**src/rtl/wb_serial_port.sv**
```systemverilog
// wb_serial_port: Wishbone-attached 8N1 serial port. It has a TX FIFO and an
// RX FIFO, sticky error flags and a programmable 16-bit bit-period divisor.
// TX FIFO entries stay in the FIFO while they are on the wire and are popped
// at the end of the stop bit. Occupancy therefore includes the byte in flight.
module wb_serial_port #(
    parameter int DEFAULT_DIV = 234,
    parameter int FIFO_DEPTH  = 16
) (
    input  logic       clk,
    input  logic       rst,
    input  logic [7:0] wb_adr_i,
    input  logic [7:0] wb_dat_i,
    output logic [7:0] wb_dat_o,
    input  logic       wb_cyc_i,
    input  logic       wb_stb_i,
    input  logic       wb_we_i,
    output logic       wb_ack_o,
    input  logic       uart_rx,
    output logic       uart_tx
);
    localparam int AW = $clog2(FIFO_DEPTH);
    localparam logic [AW:0] PTR_ONE = 1;

    typedef enum logic [1:0] {S_IDLE, S_START, S_DATA, S_STOP} state_t;

    // Handshake: a request is accepted when cyc & stb are high and ack is low.
    // The ack follows on the next cycle, together with the read data. Each
    // accepted request applies its side effect exactly once.
    logic [3:0] adr;
    logic       access, wr_data, rd_data, wr_status;
    logic       unused_adr;
    assign adr        = wb_adr_i[3:0];
    assign unused_adr = ^wb_adr_i[7:4];
    assign access     = wb_cyc_i & wb_stb_i & ~wb_ack_o;
    assign wr_data    = access & wb_we_i & (adr == 4'h0);
    assign rd_data    = access & ~wb_we_i & (adr == 4'h0);
    assign wr_status  = access & wb_we_i & (adr == 4'h1);

    logic [15:0] div_reg, div_eff;
    assign div_eff = (div_reg < 16'd16) ? 16'd16 : div_reg;

    // FIFO storage and pointers. The extra pointer MSB distinguishes full from empty.
    logic [7:0] tx_mem [FIFO_DEPTH];
    logic [7:0] rx_mem [FIFO_DEPTH];
    logic [AW:0] tx_wr, tx_rd, rx_wr, rx_rd, tx_count;
    logic tx_empty, tx_full, rx_empty, rx_full;
    assign tx_count = tx_wr - tx_rd;
    assign tx_empty = (tx_wr == tx_rd);
    assign tx_full  = (tx_wr[AW] != tx_rd[AW]) && (tx_wr[AW-1:0] == tx_rd[AW-1:0]);
    assign rx_empty = (rx_wr == rx_rd);
    assign rx_full  = (rx_wr[AW] != rx_rd[AW]) && (rx_wr[AW-1:0] == rx_rd[AW-1:0]);

    logic tx_overflow, rx_overrun, frame_err;

    // Transmit state.
    state_t      tx_state;
    logic [15:0] tx_cnt, tx_div;
    logic [2:0]  tx_bit;
    logic [7:0]  tx_head;
    logic        tx_bit_end, tx_pop, tx_push, tx_drop, tx_more;
    assign tx_head    = tx_mem[tx_rd[AW-1:0]];
    assign tx_bit_end = (tx_cnt == tx_div - 16'd1);
    assign tx_pop     = (tx_state == S_STOP) & tx_bit_end;
    assign tx_push    = wr_data & (~tx_full | tx_pop);
    assign tx_drop    = wr_data & ~tx_push;
    assign tx_more    = (tx_count > PTR_ONE) | tx_push;

    // Receive state.
    state_t      rx_state;
    logic [15:0] rx_cnt, rx_div;
    logic [2:0]  rx_bit;
    logic [7:0]  rx_sh;
    logic        rx_s1, rx_s2, rx_prev;
    logic        rx_bit_end, rx_half_end, rx_stop_done, rx_push, rx_pop;
    assign rx_bit_end   = (rx_cnt == rx_div - 16'd1);
    assign rx_half_end  = (rx_cnt == (rx_div >> 1) - 16'd1);
    assign rx_stop_done = (rx_state == S_STOP) & rx_bit_end;
    assign rx_pop       = rd_data & ~rx_empty;
    assign rx_push      = rx_stop_done & rx_s2 & (~rx_full | rx_pop);

    logic [7:0] status;
    assign status = {(tx_state != S_IDLE), frame_err, rx_overrun, tx_overflow,
                     rx_full, rx_empty, tx_empty, tx_full};

    // FIFO memory writes. The contents need no reset because the pointers define validity.
    always_ff @(posedge clk) begin
        if (tx_push) tx_mem[tx_wr[AW-1:0]] <= wb_dat_i;
        if (rx_push) rx_mem[rx_wr[AW-1:0]] <= rx_sh;
    end

    // Bus response, FIFO pointers, divisor and sticky flags. When a flag is set and cleared in the same cycle, the set wins.
    always_ff @(posedge clk) begin
        if (rst) begin
            wb_ack_o    <= 1'b0;
            wb_dat_o    <= 8'h00;
            tx_wr       <= '0;
            tx_rd       <= '0;
            rx_wr       <= '0;
            rx_rd       <= '0;
            div_reg     <= 16'(DEFAULT_DIV);
            tx_overflow <= 1'b0;
            rx_overrun  <= 1'b0;
            frame_err   <= 1'b0;
        end else begin
            wb_ack_o <= wb_cyc_i & wb_stb_i & ~wb_ack_o;
            wb_dat_o <= 8'h00;
            if (access & ~wb_we_i) begin
                case (adr)
                    4'h0:    wb_dat_o <= rx_empty ? 8'h00 : rx_mem[rx_rd[AW-1:0]];
                    4'h1:    wb_dat_o <= status;
                    4'h2:    wb_dat_o <= div_reg[7:0];
                    4'h3:    wb_dat_o <= div_reg[15:8];
                    default: wb_dat_o <= 8'h00;
                endcase
            end
            if (access & wb_we_i & (adr == 4'h2)) div_reg[7:0]  <= wb_dat_i;
            if (access & wb_we_i & (adr == 4'h3)) div_reg[15:8] <= wb_dat_i;
            if (tx_push) tx_wr <= tx_wr + PTR_ONE;
            if (tx_pop)  tx_rd <= tx_rd + PTR_ONE;
            if (rx_push) rx_wr <= rx_wr + PTR_ONE;
            if (rx_pop)  rx_rd <= rx_rd + PTR_ONE;
            tx_overflow <= (tx_overflow & ~(wr_status & wb_dat_i[4])) | tx_drop;
            rx_overrun  <= (rx_overrun & ~(wr_status & wb_dat_i[5])) |
                           (rx_stop_done & rx_s2 & ~rx_push);
            frame_err   <= (frame_err & ~(wr_status & wb_dat_i[6])) |
                           (rx_stop_done & ~rx_s2);
        end
    end

    // TX framing FSM. Each bit period latches the divisor in effect at its start.
    always_ff @(posedge clk) begin
        if (rst) begin
            tx_state <= S_IDLE;
            uart_tx  <= 1'b1;
            tx_cnt   <= '0;
            tx_div   <= 16'd16;
            tx_bit   <= '0;
        end else begin
            case (tx_state)
                S_IDLE: begin
                    if (!tx_empty) begin
                        tx_state <= S_START;
                        uart_tx  <= 1'b0;
                        tx_cnt   <= '0;
                        tx_div   <= div_eff;
                    end
                end
                S_START: begin
                    if (tx_bit_end) begin
                        tx_state <= S_DATA;
                        uart_tx  <= tx_head[0];
                        tx_bit   <= '0;
                        tx_cnt   <= '0;
                        tx_div   <= div_eff;
                    end else tx_cnt <= tx_cnt + 16'd1;
                end
                S_DATA: begin
                    if (tx_bit_end) begin
                        if (tx_bit == 3'd7) begin
                            tx_state <= S_STOP;
                            uart_tx  <= 1'b1;
                        end else begin
                            uart_tx <= tx_head[3'(tx_bit + 3'd1)];
                            tx_bit  <= tx_bit + 3'd1;
                        end
                        tx_cnt <= '0;
                        tx_div <= div_eff;
                    end else tx_cnt <= tx_cnt + 16'd1;
                end
                default: begin
                    if (tx_bit_end) begin
                        tx_state <= tx_more ? S_START : S_IDLE;
                        uart_tx  <= ~tx_more;
                        tx_cnt   <= '0;
                        tx_div   <= div_eff;
                    end else tx_cnt <= tx_cnt + 16'd1;
                end
            endcase
        end
    end

    // RX synchroniser, falling-edge detect and mid-bit sampling FSM.
    always_ff @(posedge clk) begin
        if (rst) begin
            rx_s1    <= 1'b1;
            rx_s2    <= 1'b1;
            rx_prev  <= 1'b1;
            rx_state <= S_IDLE;
            rx_cnt   <= '0;
            rx_div   <= 16'd16;
            rx_bit   <= '0;
            rx_sh    <= '0;
        end else begin
            rx_s1   <= uart_rx;
            rx_s2   <= rx_s1;
            rx_prev <= rx_s2;
            case (rx_state)
                S_IDLE: begin
                    if (rx_prev & ~rx_s2) begin
                        rx_state <= S_START;
                        rx_cnt   <= '0;
                        rx_div   <= div_eff;
                    end
                end
                S_START: begin
                    if (rx_half_end) begin
                        rx_state <= rx_s2 ? S_IDLE : S_DATA;
                        rx_bit   <= '0;
                        rx_cnt   <= '0;
                        rx_div   <= div_eff;
                    end else rx_cnt <= rx_cnt + 16'd1;
                end
                S_DATA: begin
                    if (rx_bit_end) begin
                        rx_sh  <= {rx_s2, rx_sh[7:1]};
                        rx_bit <= rx_bit + 3'd1;
                        if (rx_bit == 3'd7) rx_state <= S_STOP;
                        rx_cnt <= '0;
                        rx_div <= div_eff;
                    end else rx_cnt <= rx_cnt + 16'd1;
                end
                default: begin
                    if (rx_bit_end) begin
                        rx_state <= S_IDLE;
                        rx_cnt   <= '0;
                    end else rx_cnt <= rx_cnt + 16'd1;
                end
            endcase
        end
    end
endmodule

```
**config.mk**
```make
export PLATFORM = asap7
export DESIGN_NAME = wb_serial_port
export DESIGN_NICKNAME = d
export VERILOG_FILES = /design/src/rtl/wb_serial_port.sv
export SDC_FILE = /design/constraint.sdc
export NUM_CORES = 1
export LEC_CHECK = 0
export BUFFER_PORTS_ARGS = -buffer_cell BUFx3_ASAP7_75t_R
export CAP_MARGIN = 20
export CORE_ASPECT_RATIO = 0.8
export CORE_MARGIN = 1
export CORE_UTILIZATION = 40
export CORNER = WC
export DETAILED_ROUTE_END_ITERATION = 8
export GPL_TIMING_DRIVEN = 0
export MAX_ROUTING_LAYER = M5
export PLACE_DENSITY = 0.56
export SLEW_MARGIN = 10
export SYNTH_ARGS = -nofsm -noshare
export SYNTH_HDL_FRONTEND = slang
export SYNTH_SLANG_ARGS = --single-unit
export TNS_END_PERCENT = 30
```
**constraint.sdc**
```tcl
# times in ps, capacitances in fF
create_clock -name clk -period 1010 [get_ports clk]
set_input_delay 50.5 -clock clk [delete_from_list [all_inputs] [get_ports clk]]
set_output_delay 50.5 -clock clk [all_outputs]
set_load 2 [all_outputs]
```
**asap7_excerpts/config.mk**
```make
# From asap7/config.mk (excerpt)
# A value set with ?= is a default, which the design's own settings replace.
export DONT_USE_CELLS          = *x1p*_ASAP7* *xp*_ASAP7*
export DONT_USE_CELLS          += SDF* ICG*
export IO_PLACER_H             ?= M4
export IO_PLACER_V             ?= M5
export MIN_ROUTING_LAYER       ?= M2
export MIN_CLK_ROUTING_LAYER   ?= M4
export MAX_ROUTING_LAYER       ?= M7
```
**asap7_excerpts/tech.lef**
```lef
# From asap7/lef/asap7_tech_1x_201209.lef (excerpt)
LAYER M2
  TYPE ROUTING ;
  DIRECTION HORIZONTAL ;
  WIDTH 0.018 ;
  PITCH 0.045 0.036 ;
END M2
LAYER M3
  TYPE ROUTING ;
  DIRECTION VERTICAL ;
  PITCH 0.036 ;
  WIDTH 0.018 ;
END M3
LAYER M4
  TYPE ROUTING ;
  DIRECTION HORIZONTAL ;
  PITCH 0.048 ;
  WIDTH 0.024 ;
END M4
LAYER M5
  TYPE ROUTING ;
  DIRECTION VERTICAL ;
  PITCH 0.048 ;
  WIDTH 0.024 ;
END M5
LAYER M6
  TYPE ROUTING ;
  DIRECTION HORIZONTAL ;
  PITCH 0.064 ;
  WIDTH 0.032 ;
END M6
LAYER M7
  TYPE ROUTING ;
  DIRECTION VERTICAL ;
  PITCH 0.064 ;
  WIDTH 0.032 ;
  TYPE ROUTING ;
  DIRECTION VERTICAL ;
END M7
# From asap7/lef/asap7sc7p5t_28_R_1x_220121a.lef (excerpt)
SITE asap7sc7p5t
  CLASS CORE ;
  SIZE 0.054 BY 0.270 ;
END asap7sc7p5t
```
**asap7_excerpts/setRC.tcl**
```tcl
# From asap7/setRC.tcl (excerpt)
# Resistance in kohm and capacitance in fF, per um of wire. Final timing uses extracted values instead.
set_layer_rc -layer M2 -resistance 4.62311E-02 -capacitance 1.84542E-01
set_layer_rc -layer M3 -resistance 3.63251E-02 -capacitance 1.53955E-01
set_layer_rc -layer M4 -resistance 2.03083E-02 -capacitance 1.89434E-01
set_layer_rc -layer M5 -resistance 1.93005E-02 -capacitance 1.71593E-01
set_layer_rc -layer M6 -resistance 1.18619E-02 -capacitance 1.76146E-01
set_layer_rc -layer M7 -resistance 1.25311E-02 -capacitance 1.47030E-01
set_wire_rc -signal -resistance 3.23151E-02 -capacitance 1.73323E-01
set_wire_rc -clock -resistance 5.13971E-02 -capacitance 1.44549E-01
```
**asap7_excerpts/cells.lib**
```liberty
/* An excerpt, not the whole library; the values are those that the flow read. It holds, for a
   selection of cell families, the type with the most instances after synthesis of the first run.
   Some cells of the worst setup path after layout of the first run are included. Delay tables are
   given for some arcs of that path, cut to the rows and columns near its slews and loads. Where
   several tables fit an arc's edges, the slowest sets its delay; tables that set no delay on this
   path are left out. Further tables are examples, with their first few index points only. All files
   have the units and conditions of the first. Everything else is left out. */
/* asap7/lib/NLDM/asap7sc7p5t_INVBUF_RVT_SS_nldm_220122.lib.gz */
library (asap7sc7p5t_INVBUF_RVT_SS_nldm_211120) {
  delay_model : table_lookup;
  capacitive_load_unit (1,ff);
  leakage_power_unit : "1pW";
  time_unit : "1ps";
  voltage_unit : "1V";
  nom_temperature : 100;
  nom_voltage : 0.63;
  operating_conditions (PVT_0P63V_100C) {
    process : 1;
    temperature : 100;
    voltage : 0.63;
  }
  lu_table_template (delay_template_7x7_x1) {
    variable_1 : input_net_transition;
    variable_2 : total_output_net_capacitance;
  }
  cell (BUFx2_ASAP7_75t_R) {
    area : 0.0729;
    leakage_power () {
      value : 1885.9;
    }
    pin (Y) {
      direction : output;
      function : "A";
    }
    pin (A) {
      direction : input;
      capacitance : 0.5065;
    }
  }
  cell (BUFx3_ASAP7_75t_R) {
    area : 0.08748;
    pin (Y) {
      direction : output;
      function : "A";
      timing () {
        related_pin : "A";
        timing_sense : positive_unate;
        timing_type : combinational;
        cell_rise (delay_template_7x7_x1) {
          index_1 ("20, 40, 80");
          index_2 ("5.76, 11.52");
          values ( \
            "37.5719, 50.2205", \
            "44.2903, 56.9299", \
            "54.324, 67.0602" \
          );
        }
      }
    }
    pin (A) {
      direction : input;
      capacitance : 0.587707;
    }
  }
  cell (INVx1_ASAP7_75t_R) {
    area : 0.04374;
    leakage_power () {
      value : 707.158;
    }
    pin (Y) {
      direction : output;
      function : "!A";
      timing () {
        related_pin : "A";
        timing_sense : negative_unate;
        timing_type : combinational;
        cell_fall (delay_template_7x7_x1) {
          index_1 ("20, 40");
          index_2 ("0.72, 1.44");
          values ( \
            "13.3213, 17.2632", \
            "17.9629, 23.5335" \
          );
        }
      }
    }
    pin (A) {
      direction : input;
      capacitance : 0.578766;
    }
  }
}
/* asap7/lib/NLDM/asap7sc7p5t_OA_RVT_SS_nldm_211120.lib.gz */
library (asap7sc7p5t_OA_RVT_SS_nldm_211120) {
  lu_table_template (delay_template_7x7_x1) {
    variable_1 : input_net_transition;
    variable_2 : total_output_net_capacitance;
  }
  cell (OA21x2_ASAP7_75t_R) {
    area : 0.10206;
    leakage_power () {
      value : 2495.68;
    }
    pin (Y) {
      direction : output;
      function : "(A1 * B) + (A2 * B)";
      timing () {
        related_pin : "B";
        timing_sense : positive_unate;
        timing_type : combinational;
        when : "(A1 * !A2)";
        cell_rise (delay_template_7x7_x1) {
          index_1 ("20, 40");
          index_2 ("1.44, 2.88");
          values ( \
            "35.238, 41.0318", \
            "40.1875, 45.9779" \
          );
        }
      }
    }
    pin (A1) {
      direction : input;
      capacitance : 0.513005;
    }
    pin (A2) {
      direction : input;
      capacitance : 0.542924;
    }
    pin (B) {
      direction : input;
      capacitance : 0.531608;
    }
  }
}
/* asap7/lib/NLDM/asap7sc7p5t_SEQ_RVT_SS_nldm_220123.lib */
library (asap7sc7p5t_SEQ_RVT_SS_nldm_220123) {
  lu_table_template (delay_template_7x7) {
    variable_1 : input_net_transition;
    variable_2 : total_output_net_capacitance;
  }
  power_lut_template (passive_power_template_7x1) {
    variable_1 : input_transition_time;
  }
  cell (DFFHQNx1_ASAP7_75t_R) {
    area : 0.2916;
    leakage_power () {
      value : 3148.24;
    }
    pin (QN) {
      direction : output;
      function : "IQN";
      timing () {
        related_pin : "CLK";
        timing_sense : non_unate;
        timing_type : rising_edge;
        cell_rise (delay_template_7x7) {
          index_1 ("20, 40");
          index_2 ("1.44, 2.88, 5.76");
          values ( \
            "82.0118, 94.5251, 115.641", \
            "88.81, 101.323, 122.435" \
          );
        }
      }
    }
    pin (CLK) {
      direction : input;
      capacitance : 0.446638;
      internal_power () {
        when : "(!D * !QN)";
        fall_power (passive_power_template_7x1) {
          index_1 ("5, 10");
          values ( \
            "0.451302, 0.449199" \
          );
        }
      }
    }
    pin (D) {
      direction : input;
      capacitance : 0.524726;
    }
    ff (IQN,IQNN) {
      clocked_on : "CLK";
      next_state : "!D";
    }
  }
}
/* asap7/lib/NLDM/asap7sc7p5t_SIMPLE_RVT_SS_nldm_211120.lib.gz */
library (asap7sc7p5t_SIMPLE_RVT_SS_nldm_211120) {
  lu_table_template (delay_template_7x7_x1) {
    variable_1 : input_net_transition;
    variable_2 : total_output_net_capacitance;
  }
  cell (AND3x1_ASAP7_75t_R) {
    area : 0.08748;
    pin (Y) {
      direction : output;
      function : "(A * B * C)";
      timing () {
        related_pin : "B";
        timing_sense : positive_unate;
        timing_type : combinational;
        cell_rise (delay_template_7x7_x1) {
          index_1 ("80, 160");
          index_2 ("1.44, 2.88");
          values ( \
            "55.8127, 66.2877", \
            "67.4347, 78.0918" \
          );
        }
      }
    }
    pin (A) {
      direction : input;
      capacitance : 0.548668;
    }
    pin (B) {
      direction : input;
      capacitance : 0.511133;
    }
    pin (C) {
      direction : input;
      capacitance : 0.510343;
    }
  }
  cell (NAND2x1_ASAP7_75t_R) {
    area : 0.08748;
    leakage_power () {
      value : 1019.9;
    }
    pin (Y) {
      direction : output;
      function : "(!A) + (!B)";
    }
    pin (A) {
      direction : input;
      capacitance : 0.924899;
    }
    pin (B) {
      direction : input;
      capacitance : 0.924444;
    }
  }
  cell (OR5x1_ASAP7_75t_R) {
    area : 0.11664;
    pin (Y) {
      direction : output;
      function : "(A) + (B) + (C) + (D) + (E)";
      timing () {
        related_pin : "A";
        timing_sense : positive_unate;
        timing_type : combinational;
        cell_fall (delay_template_7x7_x1) {
          index_1 ("5, 10, 20");
          index_2 ("2.88, 5.76");
          values ( \
            "76.9794, 95.0043", \
            "77.5242, 95.5516", \
            "79.1047, 97.1537" \
          );
        }
      }
    }
    pin (A) {
      direction : input;
      capacitance : 0.483058;
    }
    pin (B) {
      direction : input;
      capacitance : 0.434739;
    }
    pin (C) {
      direction : input;
      capacitance : 0.433194;
    }
    pin (D) {
      direction : input;
      capacitance : 0.434474;
    }
    pin (E) {
      direction : input;
      capacitance : 0.47167;
    }
  }
  cell (XNOR2x2_ASAP7_75t_R) {
    area : 0.16038;
    pin (Y) {
      direction : output;
      function : "(A * B) + (!A * !B)";
      timing () {
        related_pin : "B";
        timing_sense : positive_unate;
        timing_type : combinational;
        when : "A";
        cell_rise (delay_template_7x7_x1) {
          index_1 ("10, 20, 40");
          index_2 ("1.44, 2.88");
          values ( \
            "33.7232, 39.672", \
            "36.9733, 42.9081", \
            "43.8652, 49.7639" \
          );
        }
      }
    }
    pin (A) {
      direction : input;
      capacitance : 0.902191;
    }
    pin (B) {
      direction : input;
      capacitance : 0.858791;
    }
  }
}
```
==> Yosys cells after proc, flatten, opt, wreduce, memory -nomap -nowiden <==
Memory sizes are Yosys's and may differ from the RTL's. A register that Yosys moved wholly into a read port is not among the register bits.
Index checks and enable logic that the tools add are counted.
Widths: inputs -> output; s select.
{ "totals": {"register_bits": 134, "latch_bits": 0, "ram_bits": 256, "romBits": 0, "inputBits": 22, "output_inout_bits": 10, "elab_cells": 188, "memories": 2} }
{ "mem_list": {"columns": ["memory", "words", "word_bits", "rd", "rd_ports_with_merged_regs", "wr", "line", "rtl"], "rows": [
  ["rx_mem", 16, 8, 1, 1, 1, "44", "logic [7:0] rx_mem [FIFO_DEPTH];"],
  ["tx_mem", 16, 8, 1, 1, 1, "43", "logic [7:0] tx_mem [FIFO_DEPTH];"]
]} }
{ "classes": {"add_sub_neg": 12, "multipliers": 0, "div": 0, "magnitude_cmp": 3, "eq_ne": 29, "shifts": 0, "mux": 54, "bitwise": 44, "reduce_logical": 20} }
{ "op_table": {"columns": ["operator", "count"], "rows": [
  ["$mux 16", 13],
  ["$eq 16x16->1", 3],
  ["$pmux 16 s3", 1],
  ["$add 16x1->16 const B", 2],
  ["$pmux 16 s2", 1],
  ["$pmux 8 s4", 1],
  ["$sub 16x1->16 const B", 2],
  ["$and 1x1->1", 25],
  ["$mux 2", 11],
  ["$add 5x1->5 const B", 4],
  ["$ne 2x2->1 const B", 9],
  ["$lt 16x5->1 const B", 1],
  ["$mux 4", 4],
  ["$sub 15x1->16 const B", 1],
  ["$mux 3", 5],
  ["$not 1->1", 13],
  ["$pmux 2 s3", 2],
  ["$pmux 3 s2", 2],
  ["$reduce_and 4->1", 3],
  ["$mux 1", 11],
  ["$eq 5x5->1", 2],
  ["$reduce_and 5->1", 2],
  ["$eq 2x2->1 const B", 4],
  ["$eq 4x2->1 const B", 2],
  ["21 further kinds", 38]
]} }

==> Depth between registers and ports, before layout <==
Gate-level depths: netlist of the first run.
{ "logic_depth": {"depth_word": 10, "ltp_mapped": 13} }

==> Worst setup path before layout of the first run <==
Ideal clock, no wire load.
{ "synth_path": {"kind": "register to register", "startpoint": "register rx_div[3]", "endpoint": "memory rx_mem[15][6]", "arrival_ps": 621.9, "required_time_ps": 981.7, "setup_slack_ps": 359.7, "stages_incl_launch_ff": 14, "path_cell_list": "DFFHQNx1 -> BUFx6f -> AND4x1 -> BUFx6f -> AND5x2 -> XNOR2x1 -> NAND3x1 -> OR5x1 -> BUFx6f -> OR4x1 -> BUFx6f -> BUFx6f -> NAND2x1 -> OA21x2"} }
{ "synth_between": {"elab_chain_len": 7} }
{ "synth_lines": {"columns": ["element", "line", "rtl"], "rows": [
  ["start, declared", "70", "logic [15:0] rx_cnt, rx_div;"],
  ["start signal, assigned", "202", "rx_div <= div_eff;"],
  ["start signal, assigned", "210", "rx_div <= div_eff;"],
  ["start signal, assigned", "219", "rx_div <= div_eff;"],
  ["$sub 16x1->16", "75", "assign rx_bit_end = (rx_cnt == rx_div - 16'd1);"],
  ["$eq 16x16->1", "75", null],
  ["$and 1x1->1", "77", "assign rx_stop_done = (rx_state == S_STOP) & rx_bit_end;"],
  ["$and 1x1->1 (2 in a row)", "79", "assign rx_push = rx_stop_done & rx_s2 & (~rx_full | rx_pop);"],
  ["$mux 1", "88", "if (rx_push) rx_mem[rx_wr[AW-1:0]] <= rx_sh;"],
  ["$mux 1 (implied by the code)", "88", null],
  ["end, declared", "44", null]
]} }
Every way passes these cells.

==> Worst setup path in the final report of the first run <==
{ "layout_path": {"startpoint": "register rx_div[6]", "endpoint": "memory rx_mem[9][6]"} }
The elaborated chain is that of the path after synthesis.

==> Use of the excerpt's cells after synthesis of the first run <==
{ "synth_cells_by_type": {"columns": ["cell", "count", "total_area_um2"], "rows": [
  ["DFFHQNx1", 398, 116.057],
  ["NAND2x1", 286, 25.019],
  ["OA21x2", 216, 22.045],
  ["INVx1", 215, 9.404],
  ["BUFx2", 187, 13.632],
  ["AND3x1", 115, 10.060],
  ["XNOR2x2", 53, 8.500],
  ["BUFx3", 18, 1.575],
  ["OR5x1", 13, 1.516],
  ["types not in the excerpt (35)", 919, 102.906],
  ["total", 2420, 310.714]
]} }

==> Slew, load and delay along the final worst setup path of the first run <==
With extracted wires. A load is pins plus wire; the timer also models wire resistance, so a delay can differ from the table's value at that load.
{ "layout_path_start": {"kind": "register to register", "launch_clk_at_ps": 137.8} }
{ "layout_arcs": {"columns": ["cell", "arc", "edge_in_out", "wire_delay_in_ps", "input_transition_ps", "fanout", "load_fF", "cell_delay_ps"], "rows": [
  ["DFFHQNx1", "CLK->QN", "rise->rise", 0.0, 23.4, 6, 5.62, 115.4],
  ["AND3x1", "B->Y", "rise->rise", 0.6, 98.1, 3, 2.61, 66.8],
  ["BUFx3", "A->Y", "rise->rise", 0.2, 48.1, 10, 7.46, 49.7],
  ["AND5x1", "B->Y", "rise->rise", 0.7, 43.1, 1, 0.99, 64.4],
  ["XNOR2x2", "B->Y", "rise->rise", 0.1, 29.3, 2, 1.61, 40.8],
  ["INVx1", "A->Y", "rise->fall", 0.3, 20.9, 1, 0.58, 12.8],
  ["OR5x1", "A->Y", "fall->fall", 0.0, 11.7, 6, 5.41, 92.5],
  ["BUFx6f", "A->Y", "fall->fall", 1.7, 77.6, 10, 10.38, 52.0],
  ["OR4x1", "A->Y", "fall->fall", 3.7, 31.9, 1, 3.61, 75.3],
  ["BUFx6f", "A->Y", "fall->fall", 1.5, 53.9, 7, 7.93, 44.3],
  ["BUFx6f", "A->Y", "fall->fall", 1.5, 23.4, 10, 6.91, 34.3],
  ["NAND2x1", "B->Y", "fall->rise", 0.6, 19.5, 1, 0.58, 16.4],
  ["OA21x2", "B->Y", "rise->rise", 0.0, 26.2, 1, 0.64, 33.6]
]} }
{ "layout_capture": {"arrival_ps": 847.0, "required_time_ps": 1123.0, "setup_slack_ps": 276.0} }

==> results of run 1 <==
-- report_power, final --
part | switching [W] | total (W) | internal (W) | leakage, nW
registers | 0.0000119 | 0.000401 | 0.000388 | 1130
logic | 0.0000784 | 0.000164 | 0.0000821 | 3460
clock network | 0.000134 | 0.000305 | 0.000170 | 228
-- cells by family (layout without fill, tap and decap cells) --
logic type	after synthesis	after routing	synth area share, %
XOR/XNOR	97	97	5.02
flip-flops	398	398	37.4
AND/OR/NAND/NOR	815	815	24.2
AO/OA/AOI/OAI	668	668	24.5
buffers and inverters	437	522	8.75
adder cells (fa/ha/maj)	5	5	0.235
-- per-stage QoR --
stage          total power [W]  setup slack, ps  std cells
6_report              0.000870              276       2736
4_1_cts               0.000872              286       2736
3_5_place_dp          0.000576              290       2674
5_1_grt               0.000892              256       2736
2_1_floorplan         0.000554              360       2420
3_3_place_gp          0.000574              286       2674
-- routing by layer --
metal  global-route usage (%)  vias up  part of all wire (%)
M1                          -     8401                     -
M2                       27.6    12800                    44
M3                       20.1     1224                    46
M4                       2.18      101                   8.8
M5                       1.02        0                   1.4
M6                          -        0                     0
M7                          -        -                     0
-- layout make-up --
type	instances	area [µm²]	share of cell area, %
Clock buffer	38	10.2	3.09
Buffer	222	17.8	5.36
Tap cell	231	6.74	2.03
Timing Repair Buffer	43	3.47	1.05
Inverter	215	9.40	2.83
Multi-Input combinational cell	1585	167	50.5
Sequential cell	398	116	35.0
Clock inverter	4	0.642	0.193
-- worst min-delay path: stages --
cell and delay (ps):
BUFx2 19, BUFx2 48, OR4x1 38, NAND2x1 11
-- timing repair --
action | CTS | global route
hold buffers | 20 | 0
setup endpoints to repair | 0 | 0
endpoints found under the hold margin | 29 | 0
-- synth_stat cells, drive strengths merged (8+ instances only) --
library cell and n:
XOR2 42, INV 215, OA211 158, AOI21 138, AOI211 8, OR5 13, AND4 35, OA21 216
AO22 11, AO21 65, AOI221 15, OAI21 27, OR2 26, AND3 116, NOR3 8, XNOR2 55
OA33 8, OR4 45, AND5 21, NOR2 26, DFFHQN 398, NAND2 286, AND2 131, BUF 222
OR3 101
-- worst max path at each step --
stage                    from             to  slack [ps]  cells past startpoint
CTS                 rx_div[4]   rx_mem[9][6]         286                     12
floorplan           rx_div[3]  rx_mem[15][6]         360                     13
global placement    rx_div[4]   rx_mem[9][6]         286                     12
finish              rx_div[6]   rx_mem[9][6]         276                     12
global route        rx_div[4]   rx_mem[9][6]         256                     12
detailed placement  rx_div[4]   rx_mem[9][6]         290                     12
==> impl_metrics.json, run 1 <==
{
  "status": "complete, no violations",
  "cts_buffer_depth": 3,
  "yosysSeqAreaShare_pct": 37.4,
  "cp_slowest_cell": "DFFHQNx1",
  "syn_area_um2": 311,
  "critPathRequiredTime_ps": 1123,
  "vdd_ir_drop_max_uv": 1310,
  "fin_crit_sh_pct": 72.7,
  "hold_viol_final": 0,
  "crit_buf_inv": 5,
  "grt-ovfl-total": 0,
  "rrSetupSlack_ps": 276,
  "dpl-instance-area_um2": 319,
  "drive_above_1_share_pct": 38.3,
  "grt_setup_unrepaired": "false",
  "slew_viol_final": 0,
  "syn_inst": 2420,
  "htreeDepth": 1,
  "core-area_um2": 773,
  "drt_iter0_markers": 520,
  "yosysUniqueCellTypes": 44,
  "via_per_inst": 8.22,
  "final_util_pct": 42.9,
  "postCtsSetupBuffers": 0,
  "rows": 92,
  "worstMarginPinSlew_ps": 221,
  "clockRootBuffer": "BUFx8",
  "drv_cap": 0,
  "whs_endpoint": "rx_wr[3]",
  "ys_seq_elements": 398,
  "powerDensity_nw_per_um2": 2620,
  "crit_top_cell": "BUFx6f",
  "die_w_um": 33.2,
  "final_antenna_net_count": 0,
  "ios": 32,
  "whs_ps": 5.01,
  "synth_area_leaders": "DFFHQNx1, NAND2x1, OA21x2",
  "async_flop_share_pct": 0,
  "mostFrequentLayoutCell": "DFFHQNx1",
  "fin_skew_ps": 19.7,
  "min_path_cells": 4,
  "routed_wl_mm": 8.05,
  "nets": 2512,
  "relSlewSlack_pct": 30.9,
  "dr_wl_m3_mm": 3.67,
  "max_freq_mhz": 1360,
  "final_area_um2": 332,
  "synth_fp_nets": 2443,
  "yosysWarnings": 1,
  "cts_resized": 0,
  "synth_top_cell_by_area": "DFFHQNx1",
  "cts_buffers": 24,
  "syn_area_per_cell_um2": 0.128,
  "cts_tree": "built",
  "reg2reg_to": "rx_mem[9][6]",
  "clk_latency_ps": 145,
  "period_needed_ps": 734,
  "worst-path-max-fanout": 10,
  "grt_pass1_vias": 19500,
  "crit_family": "simple AND/OR/NAND/NOR gates",
  "die_area_um2": 893,
  "cts.clk_slew.worst_paths_ps": 26,
  "initial_core_util_pct": 40.2,
  "dpl.hpwl_mm": 5.88,
  "ff2ff_path_depth": 12,
  "dr.pass1.iters": 4,
  "synth_top_flop_cell": "DFFHQNx1",
  "power.leakage_nw": 4810,
  "cp.arrival_ps": 847,
  "hold_class": "primary input to register",
  "wl_m4_um": 705,
  "grt_max_degree": 23,
  "critPathLaunchType": "register",
  "area_growth_pct": 6.79,
  "die_h_um": 26.9,
  "fill_cells": 3799,
  "num_antenna_cells": 0,
  "r2r_start": "rx_div[6]",
  "setup_violations": 0,
  "cp-end-kind": "register",
  "max_stage_delay_ps": 115,
  "grt_util_all_layers_pct": 13.6,
  "crit_chain": "AND3x1 > BUFx3 > AND5x1 > XNOR2x2 > INVx1 > OR5x1 > BUFx6f > OR4x1 > BUFx6f > BUFx6f > NAND2x1 > OA21x2",
  "cts_num_sinks": 398,
  "routabilityCongestion": 0.679,
  "mostFrequentLayoutCells": "DFFHQNx1, NAND2x1, OA21x2",
  "drc_errors": 0,
  "tns_ps": 0,
  "wl_per_cell_um": 2.94,
  "crit_type": "register to register",
  "grt_pass1_wl_mm": 11.7,
  "wl_m2_mm": 3.56,
  "num_vias": 22500,
  "synth_top_area_share_pct": 37.4,
  "port-buffer-count": 23,
  "hold_start": "rst"
}
Power figures use the tool's default switching activity.
==> run 2, diff against run 1 <==
- PLACE_DENSITY: 0.56 -> 0.58
- clock period: 1010 -> 675 ps (I/O delays scaled with it)
==> impl_metrics.json, run 2 (same netlist as run 1, synthesis figures left out) <==
{
  "power.total_w": 0.00133,
  "dr.pass1.iters": 4,
  "grt_max_degree": 25,
  "critPathLaunchType": "register",
  "dpl.hpwl_mm": 5.93,
  "slew_viol_final": 0,
  "tns_ps": -188,
  "hold_viol_final": 0,
  "cp.arrival_ps": 793,
  "max_freq_mhz": 1460,
  "routed_wl_mm": 8.34,
  "mostFrequentLayoutCell": "DFFHQNx1",
  "setup_violations": 44,
  "clk_latency_ps": 141,
  "die_w_um": 33.2,
  "whs_endpoint": "rx_cnt[2]",
  "relSlewSlack_pct": 30.7,
  "mostFrequentLayoutCells": "DFFHQNx1, NAND2x1, BUFx2",
  "p_seq_share_pct": 45.1,
  "nets": 2585,
  "grt_pass1_vias": 20000,
  "hold_class": "primary input to register",
  "clockRootBuffer": "BUFx8",
  "fin_crit_sh_pct": 101,
  "cts_buffers": 24,
  "die_h_um": 26.9,
  "status": "complete, but fails checks",
  "routabilityCongestion": 0.689,
  "grt_pass1_wl_mm": 12.0,
  "cts_tree": "built",
  "final_antenna_net_count": 0,
  "r2r_start": "rx_div[5]",
  "grt-ovfl-total": 0,
  "num_vias": 23000,
  "vdd_ir_drop_max_uv": 2090,
  "wl_m4_um": 854,
  "grt_setup_unrepaired": "true",
  "cts_num_sinks": 398,
  "fin_skew_ps": 16.1,
  "topRoutingLayerUsed": "M5",
  "die_area_um2": 893,
  "period_needed_ps": 684,
  "comb_power_share_pct": 20.3,
  "num_antenna_cells": 0,
  "power.leakage_nw": 5180,
  "p_sw_share_pct": 26.3,
  "rrSetupSlack_ps": -9,
  "wl_m2_mm": 3.59,
  "wl_per_cell_um": 2.97,
  "violations": "negative setup slack",
  "via_per_inst": 8.18,
  "drc_errors": 0,
  "core-area_um2": 773,
  "critPathRequiredTime_ps": 784,
  "drive_above_1_share_pct": 41.9,
  "whs_ps": 5.08,
  "dp_slack_ps": -48.4,
  "worstMarginPinSlew_ps": 222,
  "drt_iter0_markers": 515,
  "ios": 32,
  "grt_util_all_layers_pct": 14.0,
  "layout_setup_ws_ps": -9.10,
  "crit_type": "register to register",
  "drv_cap": 0,
  "cts_buffer_depth": 3,
  "cts.clk_slew.worst_paths_ps": 24,
  "htreeDepth": 1,
  "powerDensity_nw_per_um2": 3840,
  "p_sw_w": 0.000349,
  "internal_power_w": 0.000972,
  "hold_start": "rst",
  "dr_wl_m3_mm": 3.76,
  "area_growth_pct": 11.1,
  "fill_cells": 3806,
  "reg2reg_to": "rx_mem[9][3]",
  "initial_core_util_pct": 40.2,
  "fin_cells": 2811,
  "rows": 92,
  "min_path_cells": 4,
  "clockPowerShare_pct": 34.6,
  "cp-end-kind": "register",
  "ff2ff_path_depth": 14,
  "place_inst": 2674,
  "port-buffer-count": 23,
  "worst-path-max-fanout": 8
}
[run 2: cell types whose count changed in the layout (fill, tap and decap cells not counted), sizes merged]
cell,before,now
BUF,303,373
INV,218,222
NOR2,26,27
[run 2: area by class of cell]
type                       count  area, µm²  area share (%)
buffer                       221       19.9            5.78
clock buffer                  36       10.0            2.90
clock inverter                 8       1.05           0.304
inverter                     215       9.42            2.73
multi-input combinational   1586        171            49.6
sequential                   398        116            33.6
tap                          231       6.74            1.95
timing repair buffer         116       10.7            3.11
[run 2: power by group through the flow]
stage	Combinational (W)	Clock, W	Sequential (W)
6_report	0.000269	0.000459	0.000598
5_1_grt	0.000280	0.000480	0.000599
2_1_floorplan	0.000211	0	0.000616
4_1_cts	0.000257	0.000464	0.000599
3_3_place_gp	0.000238	0	0.000619
3_5_place_dp	0.000241	0	0.000619
[run 2: critical path: stages (launching register included)]
cell      delay [ps]
DFFHQNx1          81
BUFx6f            36
AND3x4            44
BUFx6f            31
BUFx6f            26
AOI211x1          23
AO31x2            46
NAND3x1           15
OR5x1            100
BUFx6f            48
OR4x1             75
BUFx6f            44
BUFx12f           29
NAND2x1           15
OA21x2            34
[run 2: per-layer routing]
metal	global-route usage [%]	vias up
M1	-	8550
M4	2.89	115
M5	1.25	0
M3	20.2	1301
M6	-	0
M7	-	-
M2	28.0	13000
[run 2: how the worst max path moves through the flow]
stage	cells after the start	to	startpoint
after floorplan	13	rx_mem[15][6]	rx_div[3]
after global placement	12	rx_mem[9][6]	rx_div[8]
after detailed placement	12	rx_mem[9][6]	rx_div[4]
after CTS	13	rx_mem[9][3]	rx_div[3]
after global routing	14	rx_mem[10][0]	rx_div[5]
final	14	rx_mem[9][3]	rx_div[5]
[run 2: through the flow]
stage               utilization [%]  area (µm²)
finish                         44.7         345
global route                   44.7         345
CTS                            43.9         339
detailed placement             41.3         319
global placement               41.3         319
floorplan                         -         311
[run 2: repair_timing]
action	4_1_cts	5_1_grt
pin swaps	21	19
hold endpoints to repair	61	2
setup buffers	41	18
gates cloned	3	3
setup endpoints to repair	283	270
gates resized for setup	59	86
hold buffers	27	2
